**config.mk**
```make
export PLATFORM = asap7
export DESIGN_NAME = stream_mux_reg
export DESIGN_NICKNAME = d
export VERILOG_FILES = /design/src/rtl/stream_mux_reg.sv
export SDC_FILE = /design/constraint.sdc
export NUM_CORES = 1
export LEC_CHECK = 0
export BUFFER_PORTS_ARGS = -buffer_cell BUFx2_ASAP7_75t_R
export CAP_MARGIN = 20
export CORE_ASPECT_RATIO = 2
export CORE_MARGIN = 1
export CORE_UTILIZATION = 25
export CORNER = TC
export CTS_CLUSTER_DIAMETER = 50
export DETAILED_ROUTE_END_ITERATION = 7
export PLACE_DENSITY = 0.55
export SLEW_MARGIN = 20
export SYNTH_ARGS = -nofsm -noshare
export SYNTH_HDL_FRONTEND = slang
export SYNTH_SLANG_ARGS = --single-unit
```
**constraint.sdc**
```tcl
# times in ps, capacitances in fF
create_clock -name clk -period 370 [get_ports clk]
set_input_delay 18.5 -clock clk [delete_from_list [all_inputs] [get_ports clk]]
set_output_delay 18.5 -clock clk [all_outputs]
set_load 2 [all_outputs]
```
**src/rtl/stream_mux_reg.sv**
```systemverilog
// N-to-1 stream selector with one registered output stage and valid/ready on every port.
// Channel choice is either the sel port (MODE 0) or a round-robin scan from a pointer (MODE 1).
module stream_mux_reg #(
    parameter int unsigned WIDTH = 12,
    parameter int unsigned N_IN  = 4,
    parameter int unsigned MODE  = 0,
    parameter int unsigned SEL_W = (N_IN > 1) ? $clog2(N_IN) : 1
) (
    input  logic                    clk,
    input  logic                    rst_n,
    input  logic [N_IN*WIDTH-1:0]   in_data,
    input  logic [N_IN-1:0]         in_valid,
    output logic [N_IN-1:0]         in_ready,
    input  logic [SEL_W-1:0]        sel,
    output logic [WIDTH-1:0]        out_data,
    output logic                    out_valid,
    input  logic                    out_ready,
    output logic [SEL_W-1:0]        out_src
);

    logic [N_IN-1:0]    grant;
    logic [SEL_W-1:0]   gnt_idx;
    logic [SEL_W-1:0]   ptr;
    logic [SEL_W-1:0]   ptr_nxt;
    logic [2*N_IN-1:0]  rot_valid;
    logic [WIDTH-1:0]   word;
    logic               found;
    logic               can_load;
    logic               xfer;
    int unsigned        idx;
    int unsigned        idx_inc;

    assign can_load = ~out_valid | out_ready;
    assign xfer     = can_load & (|(grant & in_valid));
    // Forced low during reset so no producer sees a handshake while the stage is cleared
    assign in_ready = rst_n ? (grant & {N_IN{can_load}}) : '0;

    // Grant selection: explicit sel, or first valid channel at/after the pointer
    always_comb begin
        grant     = '0;
        gnt_idx   = '0;
        found     = 1'b0;
        idx       = 0;
        rot_valid = {in_valid, in_valid} >> ptr;
        if (MODE == 0) begin
            for (int unsigned i = 0; i < N_IN; i++) begin
                if (sel == SEL_W'(i)) begin
                    grant[i] = 1'b1;
                    gnt_idx  = sel;
                end
            end
        end else begin
            for (int unsigned j = 0; j < N_IN; j++) begin
                if (!found && rot_valid[j]) begin
                    found = 1'b1;
                    idx   = 32'(ptr) + j;
                    if (idx >= N_IN) begin
                        idx = idx - N_IN;
                    end
                end
            end
            for (int unsigned i = 0; i < N_IN; i++) begin
                grant[i] = found && (idx == i);
            end
            gnt_idx = SEL_W'(idx);
        end
    end

    // Selected word and the pointer value that follows a grant
    always_comb begin
        word    = '0;
        idx_inc = 32'(gnt_idx) + 1;
        ptr_nxt = (idx_inc >= N_IN) ? '0 : SEL_W'(idx_inc);
        for (int unsigned i = 0; i < N_IN; i++) begin
            if (grant[i]) begin
                word = in_data[i*WIDTH +: WIDTH];
            end
        end
    end

    always_ff @(posedge clk or negedge rst_n) begin
        if (!rst_n) begin
            out_valid <= 1'b0;
            out_data  <= '0;
            out_src   <= '0;
            ptr       <= '0;
        end else if (xfer) begin
            out_valid <= 1'b1;
            out_data  <= word;
            out_src   <= gnt_idx;
            if (MODE == 1) begin
                ptr <= ptr_nxt;
            end
        end else if (out_ready) begin
            out_valid <= 1'b0;
        end
    end

endmodule
```
==> results.yml, run 1 <==
timing:
  slew_violations: 0
  rsz0062_at_grt: "no"
  fin_crit_ps: 290
  period_share: 0.784
  worstMarginPinSlew_ps: 155
  holdWs_ps: 5.30
  tns_ps: 0
  slew_headroom: 0.515
  setup_viol: 0
  max_freq_ghz: 3.45
  hold_violations: 0
  finalClockSkew_ps: 2.54
placement:
  routabilityCongestion: 0.499
  hpwl_um: 427
  port_buffers: 75
  placed_area_um2: 26.9
drt:
  dr.first_iter.drc_count: 57
  drt_pass1_iterations: 4
  ant_nets: 0
  wl_m2_um: 149
  route.m4.wl_um: 42
  wl_m3_um: 257
  via_per_inst: 5.23
  drc_errors: 0
  wl_um: 509
  dr_total_vias: 1752
  wl_per_cell_um: 1.52
logic_synthesis:
  synth_seq_cells: 15
  netlist_top_cells_area: "DFFASRHQNx1, OAI21x1, AO221x1"
  yosysWarnings: 1
  synth.most_common_cell: "INVx1"
  yosysSeqAreaShare: 0.294
  synth.distinct_cells: 21
  syn_inst: 162
  yosysTopAreaCellShare: 0.294
  synthArstFlopShare: 1.00
  syn_area_um2: 19.3
  ys.flop_type: "DFFASRHQNx1"
  avgSynthCellArea_um2: 0.119
  ys_top_cells_by_count: "INVx1, OAI21x1, DFFASRHQNx1"
  yosysTopAreaCell: "DFFASRHQNx1"
floorplan:
  initial_core_util: 0.259
  rows: 45
  ios: 76
  die_y_um: 14.4
  die_area_um2: 119
  die_w_um: 8.22
  design.core.area_um2: 74.8
setup_path:
  worstPathArrival_ps: 323
  rrSetupSlack_ps: 80
  worst_ep_required_time_ps: 402
  crit_path_start_kind: "flop"
  r2r_cells: 4
  cp-end-kind: "flop"
  r2r-start: "out_valid"
  cp_max_fo: 14
  reg2reg_to: "out_src[0]"
  crit_start: "out_valid"
  crit_path_end: "out_src[0]"
  critPathKind: "flop to flop"
clock_tree:
  clk_pin_slew_ps: 20
  insertion_delay_ps: 51
  cts_resized: 0
  root_buffer: "BUFx4"
  clock-sinks: 15
  htreeDepth: 1
  cts_setup_buffers: 0
  cts_buffers: 3
  cts_tree: "done"
  clockBufferDepth: 2
status:
  status: "completed"
finish:
  area_growth_pct: 42.6
  n_antenna_cell: 0
  finalNetCount: 303
  nFillCells: 443
  stdcell_area_um2: 27.6
  drive_gt1_frac: 0.478
global_routing:
  gr-usage-all-layers: 0.0544
  grt_pass1_wl_um: 799
  grt_overflow_total: 0
  grt_max_degree: 40
  first_global_vias: 1800
power_and_ir_drop:
  p_per_area_nw_per_um2: 6930
  irDropWorstVdd_v: 0.00115
  leakage_nw: 17.8
run:
  cap_violations: 0
min_path:
  holdCritPathClass: "input pin to flop"
==> metal layers <==
layer	track usage	vias up	share of wire
M6	0	0	0
M5	0.0453	0	0.12
M3	0.119	126	0.50
M4	0.0172	44	0.083
M1	-	707	-
M2	0.0843	875	0.29
M7	0	-	0
==> logic make-up after synthesis <==
logic type | Yosys count | synth area share
other | 1 | 0.00226
flip-flops | 15 | 0.294
AND/OR/NAND/NOR | 35 | 0.161
buffers and inverters | 44 | 0.138
AO/OA/AOI/OAI | 67 | 0.405
==> final cells by class <==
class / instances / area, µm² / share of cell area
Tap cell: 90 / 2.62 / 0.0951
Inverter: 29 / 1.30 / 0.0470
Clock buffer: 4 / 0.510 / 0.0185
Tie cell: 15 / 0.656 / 0.0238
Sequential cell: 15 / 5.69 / 0.206
Timing Repair Buffer: 80 / 5.86 / 0.212
Multi-Input combinational cell: 102 / 10.9 / 0.397
==> power by group <==
| part | switching (mW) | internal (mW) | total, mW | leakage, nW |
|---|---|---|---|---|
| Clock | 0.0163 | 0.0259 | 0.0422 | 0.665 |
| Combinational | 0.0440 | 0.0418 | 0.0858 | 14.4 |
| Sequential | 0.00633 | 0.0568 | 0.0631 | 2.64 |
| Total | 0.0666 | 0.125 | 0.191 | 17.8 |
==> worst max-delay path, cell delays in order (launching register included) <==
cell and delay [ps]:
DFFASRHQNx1 62, OR2x2 37, AND2x2 40, AOI22x1 79, AO32x1 50
==> through the flow <==
stage | instances | setup WS [ps] | power [mW] | utilization
floorplan | 176 | 145 | 0.123 | -
global placement | 328 | 82.8 | 0.151 | 0.359
detailed placement | 328 | 78.3 | 0.151 | 0.359
CTS | 335 | 79.7 | 0.193 | 0.369
global route | 335 | 65.7 | 0.200 | 0.369
finish | 335 | 79.8 | 0.191 | 0.369
==> worst min path at each step <==
stage,startpoint,to,slack (ps),cells past startpoint
after global placement,rst_n,out_data[6],31,1
after floorplan,rst_n,out_data[0],-3,0
after detailed placement,rst_n,out_data[11],31,1
after global routing,in_data[40],out_data[4],5,4
after CTS,in_data[39],out_data[3],5,4
final,in_data[39],out_data[3],5,4
==> layout by cell type, fill, tap and decap left out, types with 12 or more instances in the layout <==
cell,synthesis,layout
OAI21x1,25,25
AO221x1,13,13
BUFx2,8,78
DFFASRHQNx1,15,15
NAND2x1,12,12
OR2x2,13,13
OA211x2,12,12
AO21x1,12,12
TIEHIx1,1,15
INVx1,28,28
==> registers in the layout, indices dropped and copies added (netlist names) <==
signal / count
out_data: 12
out_src: 2
out_valid: 1
==> repair_timing <==
item | in CTS | in global routing
setup endpoints to repair | 0 | 0
hold buffers | 3 | 0
endpoints found under the hold margin | 16 | 0
(Power assumes the default switching activity.)
==> inputs of run 2 (changes only) <==
Clock period 370 ps to 290 ps, I/O delays scaled along.
==> run 2 against run 1 <==
Critical path depth increased by 1. Setup slack got worse by 42 ps. Cell count increased by 0.60%. Count of clock-buffer cells in the layout unchanged. Design area increased by 0.16%. Utilization increased by 0.059 points. Worst hold slack got worse by 2.6 ps. Critical endpoint is now out_src[1]. Sequential cell count unchanged.
==> results.yml, run 2 (synthesis results as in run 1) <==
clock_tree:
  root_buffer: "BUFx4"
  insertion_delay_ps: 49
  clock-sinks: 15
  cts_buffers: 3
  cts_resized: 0
  cts_tree: "done"
  htreeDepth: 1
  clockBufferDepth: 2
  cts_setup_buffers: 0
  clk_pin_slew_ps: 19
drt:
  wl_m3_um: 232
  via_per_inst: 5.27
  drc_errors: 0
  drt_pass1_iterations: 5
  wl_m2_um: 148
  wl_per_cell_um: 1.48
  dr.first_iter.drc_count: 65
  route.m4.wl_um: 44
  dr_total_vias: 1775
  wl_um: 499
  ant_nets: 0
setup_path:
  worst_ep_required_time_ps: 323
  cp_cell_sequence: "OR2x2 > AND2x2 > AOI22x1 > BUFx3 > OA21x2"
  crit_path_start_kind: "flop"
  critPathSlowestCell: "DFFASRHQNx1"
  cp-end-kind: "flop"
  critPathKind: "flop to flop"
  worstPathArrival_ps: 285
  critical-path-top-delay-family: "simple AND/OR/NAND/NOR gates"
  crit_buf_inv: 1
  cpPeakStageDelay_ps: 61
  cp_max_fo: 14
status:
  status: "completed"
finish:
  n_antenna_cell: 0
  drive_gt1_frac: 0.482
  finalNetCount: 305
  final_common_cell: "BUFx2"
  multi_input_area_um2: 10.9
  largest-register: "out_data"
  final_cell_mix: "BUFx2, INVx1, OAI21x1"
  largest_reg_flops: 12
  largestRegisters: "out_data x12, out_src x2, out_valid x1"
  nFillCells: 415
  area_growth_pct: 42.8
  ff_latch_area_um2: 5.69
timing:
  fin_crit_ps: 252
  tns_ps: 0
  max_freq_ghz: 3.96
  slew_violations: 0
  slew_headroom: 0.646
  setup_viol: 0
  period_share: 0.870
  holdWs_ps: 2.73
  rsz0062_at_grt: "no"
  hold_violations: 0
  finalClockSkew_ps: 1.84
  worstMarginPinSlew_ps: 113
power_and_ir_drop:
  p_per_area_nw_per_um2: 8370
  irDropWorstVdd_v: 0.00139
  power.total_uw: 231
  leakage_nw: 17.7
min_path:
  holdCritPathClass: "input pin to flop"
placement:
  port_buffers: 75
  hpwl_um: 418
  routabilityCongestion: 0.509
floorplan:
  initial_core_util: 0.259
  rows: 45
  die_area_um2: 119
  design.core.area_um2: 74.8
  die_y_um: 14.4
  die_w_um: 8.22
  ios: 76
run:
  cap_violations: 0
global_routing:
  grt_overflow_total: 0
  grt_pass1_wl_um: 780
  first_global_vias: 1835
  grt_max_degree: 40
  gr-usage-all-layers: 0.0524
run 2: timing repair:
item	CTS	global route
hold buffers	3	0
endpoints found under the hold margin	16	0
endpoints found under the setup margin	0	0
run 2: worst paths after layout:
| path | start | to | slack [ps] | depth (start not counted) |
|---|---|---|---|---|
| worst max-delay path | out_valid | out_src[1] | 38 | 5 |
| max in group asynchronous | rst_n | out_data[0] | 261 | 3 |
| worst min register to register | out_src[0] | out_src[0] | 69 | 2 |
| worst min-delay path | in_data[40] | out_data[4] | 3 | 4 |
| min in group asynchronous | rst_n | out_src[1] | 7 | 3 |
| worst max register to register | out_valid | out_src[1] | 38 | 5 |
run 2: worst reg2reg max path, stage by stage, from the launching register on:
cell and delay [ps]:
DFFASRHQNx1 61, OR2x2 38, AND2x2 40, AOI22x1 22, BUFx3 41, OA21x2 33
run 2: per-stage QoR:
step,utilization,worst slack (ps),instances,area (µm²)
final,0.369,37.8,337,27.6
after global routing,0.369,31.9,337,27.6
after CTS,0.369,38.9,337,27.6
after detailed placement,0.361,41.3,330,27.0
after global placement,0.361,44.1,330,27.0
after floorplan,-,64.8,176,20.0
run 2: layout make-up:
class / count / area share
clock buffer: 4 / 0.0137
multi-input combinational: 102 / 0.396
sequential: 15 / 0.206
timing repair buffer: 82 / 0.218
tie: 15 / 0.0237
tap: 90 / 0.0950
inverter: 29 / 0.0470
run 2: where the power goes:
group | internal, mW | total, mW | leakage [nW] | switching (mW)
clock network | 0.0220 | 0.0412 | 0.426 | 0.0191
registers | 0.0725 | 0.0802 | 2.64 | 0.00768
logic | 0.0540 | 0.110 | 14.7 | 0.0560
total | 0.149 | 0.231 | 17.7 | 0.0828
run 2: per-layer routing:
| metal | vias to the layer above | track usage |
|---|---|---|
| M5 | 2 | 0.0526 |
| M7 | - | 0 |
| M6 | 2 | 0 |
| M2 | 888 | 0.0871 |
| M1 | 711 | - |
| M3 | 124 | 0.103 |
| M4 | 48 | 0.0161 |
==> inputs of run 3 (changes only) <==
Settings changed: BUFFER_PORTS_ARGS -buffer_cell BUFx2_ASAP7_75t_R to default, DONT_BUFFER_PORTS from default to 1, PLACE_DENSITY 0.55 to 0.46.
==> run 3 against run 2 <==
Wire length rose by 5.8%. Register-to-register slack lost 5 ps. First-iteration DRC count shrank 14%. Cell count down 16%. Via count down 11%. Critical endpoint is now out_data[3]. Critical path depth unchanged. Setup slack got worse by 4.7 ps. Utilization shrank 5.1 points. Global-route usage rose by 0.27 points.
==> results.yml, run 3 (synthesis results as in run 1) <==
placement:
  routabilityCongestion: 0.525
  pre_cts_ws_ps: 29.6
  hpwl_um: 415
  port_buffers: 0
global_routing:
  first_global_vias: 1567
  gr-usage-all-layers: 0.0551
  grt_max_degree: 42
  grt_pass1_wl_um: 793
  grt_overflow_total: 0
clock_tree:
  clockBufferDepth: 2
  htreeDepth: 1
  cts_buffers: 3
  insertion_delay_ps: 51
  root_buffer: "BUFx4"
  clk_pin_slew_ps: 20
  cts_tree: "done"
  cts_hold_buffers: 26
  cts_setup_buffers: 0
  cts_resized: 0
  clock-sinks: 15
timing:
  slew_headroom: 0.791
  holdWs_ps: 0.249
  rsz0062_at_grt: "no"
  setup_viol: 0
  setup_ws_ps: 33.1
  slew_violations: 0
  max_freq_ghz: 3.89
  tns_ps: 0
  worstMarginPinSlew_ps: 66.9
  finalClockSkew_ps: 2.56
  period_share: 0.886
  hold_violations: 0
  fin_crit_ps: 257
finish:
  finalNetCount: 251
  area_growth_pct: 23.0
  largest-register: "out_data"
  n_antenna_cell: 0
  final_cell_mix: "INVx1, BUFx2, OAI21x1"
  largestRegisters: "out_data x12, out_src x2, out_valid x1"
  largest_reg_flops: 12
  final_common_cell: "INVx1"
  drive_gt1_frac: 0.337
setup_path:
  cp-end-kind: "flop"
  worst_ep_required_time_ps: 325
  cp_max_fo: 14
  critPathKind: "flop to flop"
  crit_path_start_kind: "flop"
  worstPathArrival_ps: 292
  rrSetupSlack_ps: 33
power_and_ir_drop:
  irDropWorstVdd_v: 0.00208
  p_per_area_nw_per_um2: 9270
  power.total_uw: 221
  leakage_nw: 14.0
run:
  cap_violations: 0
drt:
  drt_pass1_iterations: 4
  dr_total_vias: 1587
  ant_nets: 0
  wl_m3_um: 256
  via_per_inst: 5.61
  route.m4.wl_um: 45
  wl_per_cell_um: 1.87
  wl_m2_um: 164
  dr.first_iter.drc_count: 56
  drc_errors: 0
  wl_um: 528
floorplan:
  rows: 45
  die_y_um: 14.4
  die_area_um2: 119
  die_w_um: 8.22
  initial_core_util: 0.259
  design.core.area_um2: 74.8
  ios: 76
min_path:
  holdCritPathClass: "input pin to flop"
status:
  status: "completed"
## run 3: routing by layer
layer	global-route usage	share of wire
M2	0.0976	0.31
M3	0.108	0.48
M4	0.0196	0.085
M5	0.0467	0.12
M6	0	0
M7	0	0
## run 3: critical path: stages (launching register included)
cell and delay, ps:
DFFASRHQNx1 61, OR2x2 35, AND2x2 44, AOI22x1 37, BUFx3 41, OAI21x1 18
## run 3: per-stage QoR
stage / utilization / area [µm²] / cells
3_3_place_gp: 0.286 / 21.4 / 253
3_5_place_dp: 0.286 / 21.4 / 253
6_report: 0.318 / 23.8 / 283
5_1_grt: 0.318 / 23.8 / 283
2_1_floorplan: - / 20.0 / 176
4_1_cts: 0.318 / 23.8 / 283
## run 3: path summary, 6_finish.rpt
kind | from | to | cells after the start
worst min-delay path | in_data[9] | out_data[9] | 4
worst max register to register | out_valid | out_data[3] | 5
worst max-delay path | out_valid | out_data[3] | 5
worst min register to register | out_data[10] | out_data[10] | 2
max in group asynchronous | rst_n | out_data[5] | 4
min in group asynchronous | rst_n | out_data[9] | 4
## run 3: final cells by class
class | instances | area [µm²]
fill | 403 | 51.0
tap | 90 | 2.62
clock buffer | 4 | 0.510
inverter | 29 | 1.30
sequential | 15 | 5.69
tie | 15 | 0.656
timing repair buffer | 28 | 2.07
multi-input combinational | 102 | 10.9
## run 3: report_power, final
| part | switching, mW | leakage [nW] | internal [mW] | total (mW) |
|---|---|---|---|---|
| Combinational | 0.0480 | 10.7 | 0.0372 | 0.0852 |
| Clock | 0.0216 | 0.665 | 0.0331 | 0.0547 |
| Sequential | 0.00825 | 2.64 | 0.0725 | 0.0807 |
